==> src/rtl/tag_lookup_unit.sv <==
// Set-associative tag lookup with LRU victim choice, fill and sequential flush.
// Optional stored tag parity is compiled in with `define TAG_PARITY_EN.
module tag_lookup_unit #(
  parameter int INDEX_BITS = 3,
  parameter int ADDR_BITS  = 5,
  parameter int WAYS       = 2
) (
  input  logic                 clk,
  input  logic                 rst_n,
  input  logic                 req_valid,
  output logic                 req_ready,
  input  logic [ADDR_BITS-1:0] req_addr,
  output logic                 rsp_valid,
  output logic                 rsp_hit,
  output logic                 rsp_way,
  input  logic                 fill_valid,
  input  logic [ADDR_BITS-1:0] fill_addr,
  input  logic                 flush_req,
  output logic                 busy,
  output logic                 flush_done,
  output logic                 parity_err
);

  localparam int TAG_BITS = ADDR_BITS - INDEX_BITS;
  localparam int SETS     = 1 << INDEX_BITS;
  localparam logic [INDEX_BITS-1:0] CNT_LAST = INDEX_BITS'(SETS - 1);
  localparam logic [INDEX_BITS-1:0] CNT_ONE  = INDEX_BITS'(1);

  localparam logic [0:0] S_IDLE  = 1'b0;
  localparam logic [0:0] S_FLUSH = 1'b1;

  logic [0:0]            r_state;
  logic [INDEX_BITS-1:0] r_cnt;
  logic [SETS-1:0]       r_valid [WAYS];
  logic [TAG_BITS-1:0]   r_tag   [WAYS][SETS];
  logic [SETS-1:0]       r_lru;
  logic                  r_rsp_valid;
  logic                  r_rsp_hit;
  logic                  r_rsp_way;
  logic                  r_flush_done;

  logic [INDEX_BITS-1:0] w_rd_idx;
  logic [TAG_BITS-1:0]   w_rd_tag;
  logic [INDEX_BITS-1:0] w_fl_idx;
  logic [TAG_BITS-1:0]   w_fl_tag;
  logic                  w_acc;
  logic [WAYS-1:0]       w_hit_vec;
  logic                  w_hit;
  logic                  w_hit_way;
  logic                  w_rd_vic;
  logic                  w_fl_vic;
  logic                  w_perr;

  assign w_rd_idx = req_addr[INDEX_BITS-1:0];
  assign w_rd_tag = req_addr[ADDR_BITS-1:INDEX_BITS];
  assign w_fl_idx = fill_addr[INDEX_BITS-1:0];
  assign w_fl_tag = fill_addr[ADDR_BITS-1:INDEX_BITS];

  assign busy       = (r_state == S_FLUSH);
  assign req_ready  = !busy;
  assign w_acc      = req_valid && req_ready;
  assign rsp_valid  = r_rsp_valid;
  assign rsp_hit    = r_rsp_hit;
  assign rsp_way    = r_rsp_way;
  assign flush_done = r_flush_done;

  always_comb begin
    w_hit_vec = '0;
    for (int w = 0; w < WAYS; w++) begin
      w_hit_vec[w] = r_valid[w][w_rd_idx] &&
                     (r_tag[w][w_rd_idx] == w_rd_tag);
    end
  end

  assign w_hit     = |w_hit_vec;
  assign w_hit_way = (WAYS == 2) ? !w_hit_vec[0] : 1'b0;

  // Victim: first invalid way, otherwise the way the LRU bit names.
  generate
    if (WAYS == 2) begin : g_two_way
      assign w_rd_vic = !r_valid[0][w_rd_idx] ? 1'b0 :
                        !r_valid[1][w_rd_idx] ? 1'b1 :
                        r_lru[w_rd_idx];
      assign w_fl_vic = !r_valid[0][w_fl_idx] ? 1'b0 :
                        !r_valid[1][w_fl_idx] ? 1'b1 :
                        r_lru[w_fl_idx];
    end else begin : g_one_way
      assign w_rd_vic = 1'b0;
      assign w_fl_vic = 1'b0;
    end
  endgenerate

`ifdef TAG_PARITY_EN
  logic [SETS-1:0] r_par [WAYS];
  logic            r_perr;

  always_comb begin
    w_perr = 1'b0;
    for (int w = 0; w < WAYS; w++) begin
      if (r_valid[w][w_rd_idx] &&
          ((^r_tag[w][w_rd_idx]) != r_par[w][w_rd_idx]))
        w_perr = 1'b1;
    end
  end

  always_ff @(posedge clk or negedge rst_n) begin
    if (!rst_n) begin
      r_perr <= 1'b0;
      for (int w = 0; w < WAYS; w++) r_par[w] <= '0;
    end else begin
      r_perr <= w_acc && w_perr;
      if (r_state == S_IDLE && fill_valid)
        r_par[w_fl_vic][w_fl_idx] <= ^w_fl_tag;
    end
  end

  assign parity_err = r_perr;
`else
  assign w_perr     = 1'b0;
  assign parity_err = 1'b0;
`endif

  always_ff @(posedge clk or negedge rst_n) begin
    if (!rst_n) begin
      r_state      <= S_IDLE;
      r_cnt        <= '0;
      r_lru        <= '0;
      r_rsp_valid  <= 1'b0;
      r_rsp_hit    <= 1'b0;
      r_rsp_way    <= 1'b0;
      r_flush_done <= 1'b0;
      for (int w = 0; w < WAYS; w++) begin
        r_valid[w] <= '0;
        for (int s = 0; s < SETS; s++) r_tag[w][s] <= '0;
      end
    end else begin
      r_rsp_valid  <= w_acc;
      r_rsp_hit    <= w_acc && w_hit && !w_perr;
      r_rsp_way    <= w_acc && (w_hit ? w_hit_way : w_rd_vic);
      r_flush_done <= 1'b0;
      unique case (r_state)
        S_IDLE: begin
          if (w_acc && w_hit && !w_perr)
            r_lru[w_rd_idx] <= !w_hit_way;
          // Issued after the hit update so a same-set fill owns LRU.
          if (fill_valid) begin
            r_valid[w_fl_vic][w_fl_idx] <= 1'b1;
            r_tag[w_fl_vic][w_fl_idx]   <= w_fl_tag;
            r_lru[w_fl_idx]             <= !w_fl_vic;
          end
          if (flush_req) begin
            r_state <= S_FLUSH;
            r_cnt   <= '0;
          end
        end
        S_FLUSH: begin
          for (int w = 0; w < WAYS; w++) r_valid[w][r_cnt] <= 1'b0;
          r_lru[r_cnt] <= 1'b0;
          r_cnt        <= r_cnt + CNT_ONE;
          if (r_cnt == CNT_LAST) begin
            r_state      <= S_IDLE;
            r_flush_done <= 1'b1;
          end
        end
        default: r_state <= S_IDLE;
      endcase
    end
  end

endmodule

==> config.mk <==
export PLATFORM = ihp-sg13g2
export DESIGN_NAME = tag_lookup_unit
export DESIGN_NICKNAME = d
export VERILOG_FILES = /design/src/rtl/tag_lookup_unit.sv
export SDC_FILE = /design/constraint.sdc
export NUM_CORES = 1
export LEC_CHECK = 0
export BUFFER_PORTS_ARGS = -buffer_cell sg13g2_buf_2
export CAP_MARGIN = 20
export CELL_PAD_IN_SITES_DETAIL_PLACEMENT = 0
export CELL_PAD_IN_SITES_GLOBAL_PLACEMENT = 2
export CORE_AREA = 30 30 225 131
export DETAILED_ROUTE_END_ITERATION = 12
export DIE_AREA = 0 0 255 161
export PLACE_DENSITY_LB_ADDON = 0.1
export SETUP_SLACK_MARGIN = 0.4
export SYNTH_ARGS = -nofsm -noshare
export SYNTH_HDL_FRONTEND = slang
export SYNTH_SLANG_ARGS = --single-unit
export TNS_END_PERCENT = 30
==> constraint.sdc <==
create_clock -name clk -period 1.5 [get_ports clk]
set_input_delay 0.3 -clock clk [delete_from_list [all_inputs] [get_ports clk]]
set_output_delay 0.3 -clock clk [all_outputs]
set_load 0.01 [all_outputs]
==> results of run 1 <==
power breakdown:
| part | total (uW) | switching [uW] | internal, uW |
|---|---|---|---|
| clock network | 2220 | 622 | 1590 |
| logic | 1790 | 949 | 844 |
| registers | 3100 | 178 | 2930 |
| total | 7110 | 1750 | 5360 |
per-layer routing:
metal,share of wire,up-vias,track usage
Metal5,0.0037,-,0.000834
Metal4,0.011,2,0.00126
Metal2,0.42,1676,0.113
Metal1,-,1815,-
Metal3,0.57,33,0.128
cell usage in the layout (no fill, tap or decap), types with 3 or more instances in the layout:
cell and n:
o21ai_1 33, dfrbpq_2 5, nand2_2 5, mux2_1 53, dfrbpq_1 59, nor2b_2 7, nand2b_1 12, nor4_2 7
inv_1 16, buf_1 99, mux4_1 9, xnor2_1 3, and2_1 8, buf_4 10, buf_8 16, a21oi_1 18
buf_16 16, and2_2 4, and3_1 6, nor2b_1 9, a221oi_1 20, nand2_1 32, buf_2 30, a21o_1 9
a22oi_1 7, nand3_1 11, nor2_1 26, nor3_1 6
logic make-up (layout without fill, tap and decap cells):
family	Yosys count	count (layout)	synth area share
and+or+nand+nor	143	143	0.173
AOI/OAI and AO/OA	89	89	0.135
DFF	64	64	0.441
muxes	62	62	0.184
buffers and inverters	50	189	0.0592
xor gates and xnor gates	3	3	0.00613
other	1	1	0.00102
final cells by class:
cell class,instances,share of cell area
inverters,18,0.0115
tie cells,1,0.000790
clock buffers,17,0.0816
repair buffers,154,0.162
multi-input cells,297,0.402
flip-flops and latches,64,0.342
worst max-delay path, cell delays in order:
cell and delay (ps):
buf_2 120, mux2_1 210, a221oi_1 160, o21ai_1 130
xnor2_1 160, buf_2 160, a221oi_1 190, a221oi_1 110
metrics by stage:
| step | cell area (sq um) | cells |
|---|---|---|
| 6_report | 9180 | 551 |
| 5_1_grt | 9180 | 551 |
| 4_1_cts | 9040 | 547 |
| 3_5_place_dp | 8120 | 528 |
| 3_3_place_gp | 8120 | 528 |
| 2_1_floorplan | 7210 | 412 |
repair_timing:
action	4_1_cts	5_1_grt
setup endpoints to repair	59	60
gates resized for setup	25	16
endpoints found under the hold margin	0	0
setup buffers	2	4
cloned	0	0
pin swaps	5	5
state kept, by name, summed over array words and instances, names as in the netlist:
| name | count |
|---|---|
| rsp_valid | 1 |
| rsp_way | 1 |
| busy | 1 |
| flush_done | 1 |
| rsp_hit | 1 |
| r_valid | 16 |
| r_cnt | 3 |
| r_tag | 32 |
| r_lru | 8 |
worst max path at each step:
stage | to
after floorplan | r_lru[0]$_DFF_PN0_
after global placement | r_lru[4]$_DFF_PN0_
after detailed placement | r_lru[7]$_DFF_PN0_
after CTS | r_lru[7]$_DFF_PN0_
after global routing | r_lru[6]$_DFF_PN0_
final | r_lru[4]$_DFF_PN0_
==> out/metrics.yaml, run 1 <==
clk-insertion-delay-late_ps: 300
rows: 26
portBuffers: 20
r2r_start: "r_tag[29]$_DFFE_PN0P_"
die_h_um: 161
fmax_mhz: 721
diodes: 0
synth_seq_cells: 64
syn2layout_area_growth_pct: 29.2
synth_top_area_share: 0.441
htree_levels: 4
post-route-period-util: 0.924
maxSlewViolCount: 0
antenna_found_initial: 0
io_pins: 22
clkSinkCount: 64
min_from: "req_valid"
leakage_uw: 0.682
yosysWarnings: 1
tns_ps: 0
grt_usage: 0.0616
start_util: 0.372
cts_made_buffers: 17
synth_seq_area_share: 0.441
critical_path_class: "input port to register"
wl_metal2_mm: 7.76
startpoint_type: "input port"
path_max_fanout: 8
reg2reg_depth: 7
grt_pass1_vias: 4042
r2r_slack_ps: 130
synthFlopType: "dfrbpq_1"
final_core_util: 0.481
rsz0062_at_grt: "yes"
cts_hold_buf: 0
fill_cells: 1123
finalWirelength_mm: 18.6
cp-end-kind: "register"
drt-initial-drc-count: 168
nets: 568
die-area_sq_um: 41100
min_path_type: "input port to register"
min_to: "rsp_hit$_DFF_PN0_"
core_area_sq_um: 19100
whs_path_depth: 3
fin_ws_ps: 113
ant_nets: 0
relSlewSlack: 0.880
ir_drop_uv: 9360
via_per_inst: 6.40
synth_cell_types: 30
clk_path_buf_depth: 2
critPathLaunch: "req_addr[0]"
wl_metal4_um: 214
drt-wirelength-per-cell_um: 33.8
multi_input_area_sq_um: 3690
worst_pin_slew_ps: 301
grt_pass1_wl_mm: 28.1
taps: 0
dp_slack_ps: -226
synth_area_leaders: "dfrbpq_1 (44%), mux2_1 (14%), mux4_1 (4.8%), o21ai_1 (4.2%), a221oi_1 (4.1%)"
status: "finished, violations left"
clkTransAtPathRegs_ps: 30
drc: 0
dp_hpwl_mm: 15.1
synth_top_area_cell: "dfrbpq_1"
wl_metal3_mm: 10.6
synthTopCellsByCount: "dfrbpq_1 (64), mux2_1 (53), nand2_1 (37)"
ff_latch_area_sq_um: 3140
finalCriticalPeriod_ps: 1390
netlist_area_sq_um: 7110
overflow: 0
firstDrtPassIters: 4
synth_nets: 427
hold_slack_ps: 191
reg2reg_to: "r_lru[4]$_DFF_PN0_"
vias: 3526
netlist_instances: 412
power_uw: 7110
syn_avg_cell_area_sq_um: 17.2
setup_viol: 0
cp.arrival_ps: 1550
synth_most_common_cell: "dfrbpq_1"
root_buffer: "buf_8"
die_w_um: 255
routabilityCongestion: 0.511
grt_max_degree: 17
drv_fanout: 1
hold_violations: 0
cts_tree: "done"
p_per_area_nw_per_um2: 775
critPathRequiredTime_ps: 1660
cap_viol_max_count: 0
drive_gt1_frac: 0.192
violations: "fanout limit"
skew_ps: 8.94
(Power assumes the default switching activity.)
==> run 2, diff against run 1 <==
CORE_AREA = 30 30 222 130   (was 30 30 225 131)
CTS_BUF_LIST = sg13g2_buf_8   (was not set)
DIE_AREA = 0 0 252 160   (was 0 0 255 161)
==> run 2 against run 1 <==
- via count rose by 3.1%
- clock-buffer cell count unchanged
- core utilization up 0.81 points
- sequential power increased by 1%
- sequential share of layout area up 0.057 points
- the flow still finishes with violations (fanout limit)
- register-to-register slack worse by 60 ps
- clock skew down 3.0 ps
- setup slack lost 39 ps
- die area decreased by 1.8%
==> out/metrics.yaml, run 2 (synthesis gave the netlist of run 1 again) <==
drt-wirelength-per-cell_um: 34.3  # +1.6%
cap_viol_max_count: 0  # unchanged
min_from: "req_valid"
path_max_fanout: 8  # unchanged
hold_violations: 0  # unchanged
fmax_mhz: 701  # -2.7%
reg2reg_to: "r_lru[6]$_DFF_PN0_"
startpoint_type: "register"
p_per_area_nw_per_um2: 711  # -8.3%
overflow: 0  # unchanged
worst_pin_slew_ps: 253  # -48.1 ps
critPathRequiredTime_ps: 1590  # -70 ps
regMostFlops: "r_tag"
crit_buf_inv: 2  # unchanged
drive_gt1_frac: 0.246  # +0.0536
ant_nets: 0  # unchanged
core_area_sq_um: 18800  # -1.5%
p_comb_frac: 0.315  # +0.063
violations: "fanout limit"
p_int_uw: 4820  # -10%
r2r_slack_ps: 70  # -60 ps
max_stage_delay_ps: 230  # +20 ps
post-route-period-util: 0.950  # +0.0260
finalWirelength_mm: 19.3  # +3.4%
dp_cells: 523  # -0.95%
via_per_inst: 6.48  # +1.3%
skew_ps: 5.90  # -3.05 ps
tns_ps: 0  # unchanged
start_util: 0.377  # +0.00559
dp_hpwl_mm: 15.3  # +0.93%
status: "finished, violations left"
taps: 0  # unchanged
setup_viol: 0  # unchanged
largest_reg_flops: 32  # unchanged
drt-initial-drc-count: 182  # +8.3%
portBuffers: 20  # unchanged
grt_max_degree: 17  # unchanged
die_w_um: 252  # -1.2%
htree_levels: 4  # unchanged
diodes: 0  # unchanged
clk_path_buf_depth: 2  # unchanged
fill_cells: 1106  # -1.5%
vias: 3636  # +3.1%
power.switching_uw: 1720  # -1.9%
die_h_um: 160  # -0.62%
min_to: "rsp_hit$_DFF_PN0_"
grt_pass1_vias: 3957  # -2.1%
reg2reg_depth: 8  # +1
placed_area_sq_um: 8020  # -1.2%
firstDrtPassIters: 4  # unchanged
r2r_start: "r_tag[20]$_DFFE_PN0P_"
dp_slack_ps: -282  # -56.2 ps
syn2layout_area_growth_pct: 29.5
antenna_found_initial: 0  # unchanged
drv_fanout: 1  # unchanged
swShare: 0.262  # +0.0165
finalCriticalPeriod_ps: 1430  # +39.0 ps
cts_tree: "done"
clkSinkCount: 64  # unchanged
multi_input_area_sq_um: 3740  # +1.3%
p_clk_frac: 0.205  # -0.107
cp-end-kind: "register"
critical-path-top-delay-family: "multiplexers"
drc: 0  # unchanged
nets: 578  # +1.8%
grt_usage: 0.0636  # +0.00200
clk-insertion-delay-late_ps: 230  # -70 ps
power_uw: 6540  # -8.1%
relSlewSlack: 0.899  # +0.0192
cp_common_cell: "a221oi_1"
leakage_uw: 0.659  # -3.2%
min_path_type: "input port to register"
fin_area_sq_um: 9200  # +0.18%
ir_drop_uv: 8000  # -15%
worstPathCellList: "mux2_1 > mux4_1 > xnor2_1 > buf_8 > buf_1 > nor4_2 > a221oi_1 > a221oi_1"
stdcell_count: 561  # +1.8%
layout_common_cells: "buf_1 (93), dfrbpq_1 (53), mux2_1 (52)"
critical_path_class: "register to register"
rsz0062_at_grt: "yes"
root_buffer: "buf_8"
ff_latch_area_sq_um: 3160  # +0.35%
clkTransAtPathRegs_ps: 30  # about the same
die-area_sq_um: 40300  # -1.8%
io_pins: 22  # unchanged
fin_ws_ps: 74.3  # -39.0 ps
grt_pass1_wl_mm: 28.6  # +1.8%
cts_made_buffers: 17  # unchanged
routabilityCongestion: 0.485  # -5.1%
cp.arrival_ps: 1510  # -40 ps
rows: 26  # unchanged
final_common_cell: "buf_1"
maxSlewViolCount: 0  # unchanged
power_frac_seq: 0.481  # +0.045
crit_path_top_delay_cell: "mux4_1"
largestRegisters: "r_tag x32, r_valid x16, r_lru x8"
whs_path_depth: 3  # unchanged
[run 2: cell count changes in the layout (fill, tap and decap cells not counted), sizes merged]
| cell | delta |
|---|---|
| buf | +10 |
[run 2: metal layers]
layer / track usage / vias up / wire length, um
Metal2: 0.122 / 1740 / 8090
Metal4: 0.000107 / 4 / 303
Metal1: - / 1841 / -
Metal3: 0.131 / 51 / 10700
Metal5: 0 / - / 139
[run 2: power groups by stage]
stage	registers (uW)	clock network, uW	logic [uW]
after floorplan	3050	0	1030
after global placement	3150	0	1530
after detailed placement	3150	0	1540
after CTS	3130	1360	1650
after global routing	3180	1420	2210
final	3140	1340	2060
[run 2: cell type report]
type | instances | share of cell area
inverters | 18 | 0.0114
repair buffers | 164 | 0.195
clock buffers | 17 | 0.0436
flip-flops and latches | 64 | 0.343
multi-input cells | 297 | 0.406
tie cells | 1 | 0.000789
[run 2: how the worst max path moves through the flow]
stage | depth (start not counted) | start | endpoint | slack (ps)
floorplan | 7 | req_addr[2] | r_lru[0]$_DFF_PN0_ | 40
global placement | 10 | req_addr[2] | r_lru[2]$_DFF_PN0_ | -280
detailed placement | 10 | req_addr[2] | r_lru[2]$_DFF_PN0_ | -280
CTS | 7 | r_tag[20]$_DFFE_PN0P_ | r_lru[2]$_DFF_PN0_ | 60
global route | 7 | r_tag[28]$_DFFE_PN0P_ | r_lru[2]$_DFF_PN0_ | -20
finish | 8 | r_tag[20]$_DFFE_PN0P_ | r_lru[6]$_DFF_PN0_ | 70
[run 2: repair_timing]
item	4_1_cts	5_1_grt
pin swaps	19	27
setup buffers	17	4
gates resized for setup	31	65
hold buffers	0	0
setup endpoints to repair	60	61
[run 2: metrics by stage]
stage                     utilization  hold slack, ps
after floorplan                     -             287
after global placement          0.426             309
after detailed placement        0.426             304
after CTS                       0.464             247
after global routing            0.489             253
final                           0.489             263
[run 2: tightest hold or removal path: stages]
cell and delay, ps:
buf_2 60, nand2_1 50, a21oi_1 40
==> run 3, diff against run 2 <==
==> constraint.sdc (replaced) <==
create_clock -name clk -period 1.5 [get_ports clk]
set_input_delay 0.15 -clock clk [delete_from_list [all_inputs] [get_ports clk]]
set_output_delay 0.15 -clock clk [all_outputs]
set_load 0.01 [all_outputs]
==> run 3 against run 2 <==
- the run still ends with fanout limit unresolved
- die area did not move
- critical path depth fell by 1
- worst hold slack got worse by 150 ps
==> out/metrics.yaml, run 3 (synthesis gave the netlist of run 1 again) <==
antenna_found_initial: 0  # unchanged
reg2reg_to: "r_lru[5]$_DFF_PN0_"
maxSlewViolCount: 0  # unchanged
critical_path_class: "register to register"
post-route-period-util: 0.917  # -0.0337
power.switching_uw: 1600  # -6.6%
p_int_uw: 4560  # -5.4%
skew_ps: 5.12  # -0.777 ps
cp-endpoint: "r_lru[5]$_DFF_PN0_"
die-area_sq_um: 40300  # unchanged
p_clk_frac: 0.212  # +0.007
cp_common_cell: "a221oi_1"
cap_viol_max_count: 0  # unchanged
grt_usage: 0.0601  # -0.00356
dp_hpwl_mm: 14.8  # -2.9%
start_util: 0.377  # unchanged
firstDrtPassIters: 4  # unchanged
worst_pin_slew_ps: 270  # +17.2 ps
worstPathCellList: "mux2_1 > mux4_1 > xnor2_1 > buf_8 > nor4_2 > a221oi_1 > a221oi_1"
ant_nets: 0  # unchanged
r2r_start: "r_tag[28]$_DFFE_PN0P_"
relSlewSlack: 0.892  # -0.00685
fmax_mhz: 727  # +3.7%
cp.arrival_ps: 1450  # -60 ps
setup_viol: 0  # unchanged
grt_pass1_vias: 3806  # -3.8%
portBuffers: 20  # unchanged
core_area_sq_um: 18800  # unchanged
clk-insertion-delay-late_ps: 230  # about the same
cp-end-kind: "register"
critical-path-top-delay-family: "multiplexers"
p_comb_frac: 0.281  # -0.034
min_path_type: "input port to register"
swShare: 0.260  # -0.00257
drc: 0  # unchanged
diodes: 0  # unchanged
cts_tree: "done"
final_core_util: 0.459  # -0.0300
dp_slack_ps: -132  # +150 ps
regMostFlops: "r_tag"
via_per_inst: 6.42  # -0.92%
clkTransAtPathRegs_ps: 30  # about the same
leakage_uw: 0.682  # +3.5%
clk_path_buf_depth: 2  # unchanged
layout_common_cells: "buf_1 (80), dfrbpq_1 (59), mux2_1 (53)"
grt_max_degree: 17  # unchanged
io_pins: 22  # unchanged
ir_drop_uv: 7000  # -12%
critPathRequiredTime_ps: 1580  # about the same
finalWirelength_mm: 18.1  # -6.0%
grt_pass1_wl_mm: 27.2  # -4.9%
fin_area_sq_um: 8630  # -6.1%
stdcell_count: 529  # -5.7%
whs_path_depth: 3  # unchanged
final_common_cell: "buf_1"
largestRegisters: "r_tag x32, r_valid x16, r_lru x8"
clkSinkCount: 64  # unchanged
overflow: 0  # unchanged
p_per_area_nw_per_um2: 714  # +0.43%
finalCriticalPeriod_ps: 1380  # -50.6 ps
wl_metal2_mm: 7.34  # -9.3%
crit_buf_inv: 1  # -1
wl_metal4_um: 140  # -54%
taps: 0  # unchanged
htree_levels: 4  # unchanged
syn2layout_area_growth_pct: 21.5
die_h_um: 160  # unchanged
power_frac_seq: 0.507  # +0.026
drt-initial-drc-count: 160  # -12%
r2r_slack_ps: 120  # +50 ps
root_buffer: "buf_8"
status: "finished, violations left"
path_depth: 7  # -1
startpoint_type: "register"
rows: 26  # unchanged
hold_violations: 0  # unchanged
fin_ws_ps: 125  # +50.6 ps
nets: 546  # -5.5%
cts_made_buffers: 17  # unchanged
vias: 3397  # -6.6%
rsz0062_at_grt: "yes"
dp_cells: 498  # -4.8%
drt-wirelength-per-cell_um: 34.2  # -0.35%
critPathLaunch: "r_tag[28]$_DFFE_PN0P_"
placed_area_sq_um: 7870  # -1.9%
reg2reg_depth: 7  # -1
routabilityCongestion: 0.483  # -0.56%
wl_metal3_mm: 10.5  # -1.8%
violations: "fanout limit"
drv_fanout: 1  # unchanged
drive_gt1_frac: 0.197  # -0.0494
path_max_fanout: 8  # unchanged
fill_cells: 1134  # +2.5%
crit_path_top_delay_cell: "mux4_1"
largest_reg_flops: 32  # unchanged
max_stage_delay_ps: 230  # about the same
die_w_um: 252  # unchanged
[run 3: area by class of cell]
cell class	instances	area [sq um]	area share
sequential	64	3140	0.364
clock buffer	17	401	0.0464
inverter	18	99.8	0.0116
multi-input combinational	297	3700	0.428
timing repair buffer	132	1280	0.149
tie	1	7.26	0.000841
[run 3: what timing repair did]
item	CTS	global route
setup buffers	7	7
hold buffers	0	0
resized for setup	17	26
endpoints found under the setup margin	59	60
pin swaps	12	20
[run 3: metrics by stage]
step                      hold WS (ps)  power, uW  TNS [ps]
after floorplan                    247       4080         0
after global placement             309       4680      -217
after detailed placement           311       4660      -513
after CTS                         98.0       6030         0
after global routing               108       6440         0
final                              116       6160         0
[run 3: layer usage]
metal / GRT usage / vias to the layer above / share of wire
Metal1: - / 1770 / -
Metal2: 0.109 / 1591 / 0.41
Metal3: 0.127 / 34 / 0.58
Metal4: 0.000213 / 2 / 0.0077
Metal5: 0.00101 / - / 0.0049
[run 3: power groups by stage]
stage               clock network, uW  registers [uW]  logic [uW]
finish                           1310            3120        1730
global route                     1380            3160        1900
CTS                              1320            3130        1580
detailed placement                  0            3140        1510
global placement                    0            3150        1530
floorplan                           0            3050        1030
[run 3: worst min-delay path by stage]
stage | from | to | slack, ps
6_report | req_valid | rsp_hit$_DFF_PN0_ | 120
5_1_grt | flush_req | busy$_DFF_PN0_ | 110
4_1_cts | req_valid | rsp_hit$_DFF_PN0_ | 100
3_5_place_dp | r_tag[6]$_DFFE_PN0P_ | r_tag[6]$_DFFE_PN0P_ | 310
3_3_place_gp | r_tag[29]$_DFFE_PN0P_ | r_tag[29]$_DFFE_PN0P_ | 310
2_1_floorplan | rst_n | busy$_DFF_PN0_ | 250
[run 3: worst reg2reg max path, stage delays in order, from the launching register on]
cell and delay (ps):
dfrbpq_2 180, mux2_1 120, mux4_1 230, xnor2_1 150, buf_8 120, nor4_2 140
a221oi_1 130, a221oi_1 170
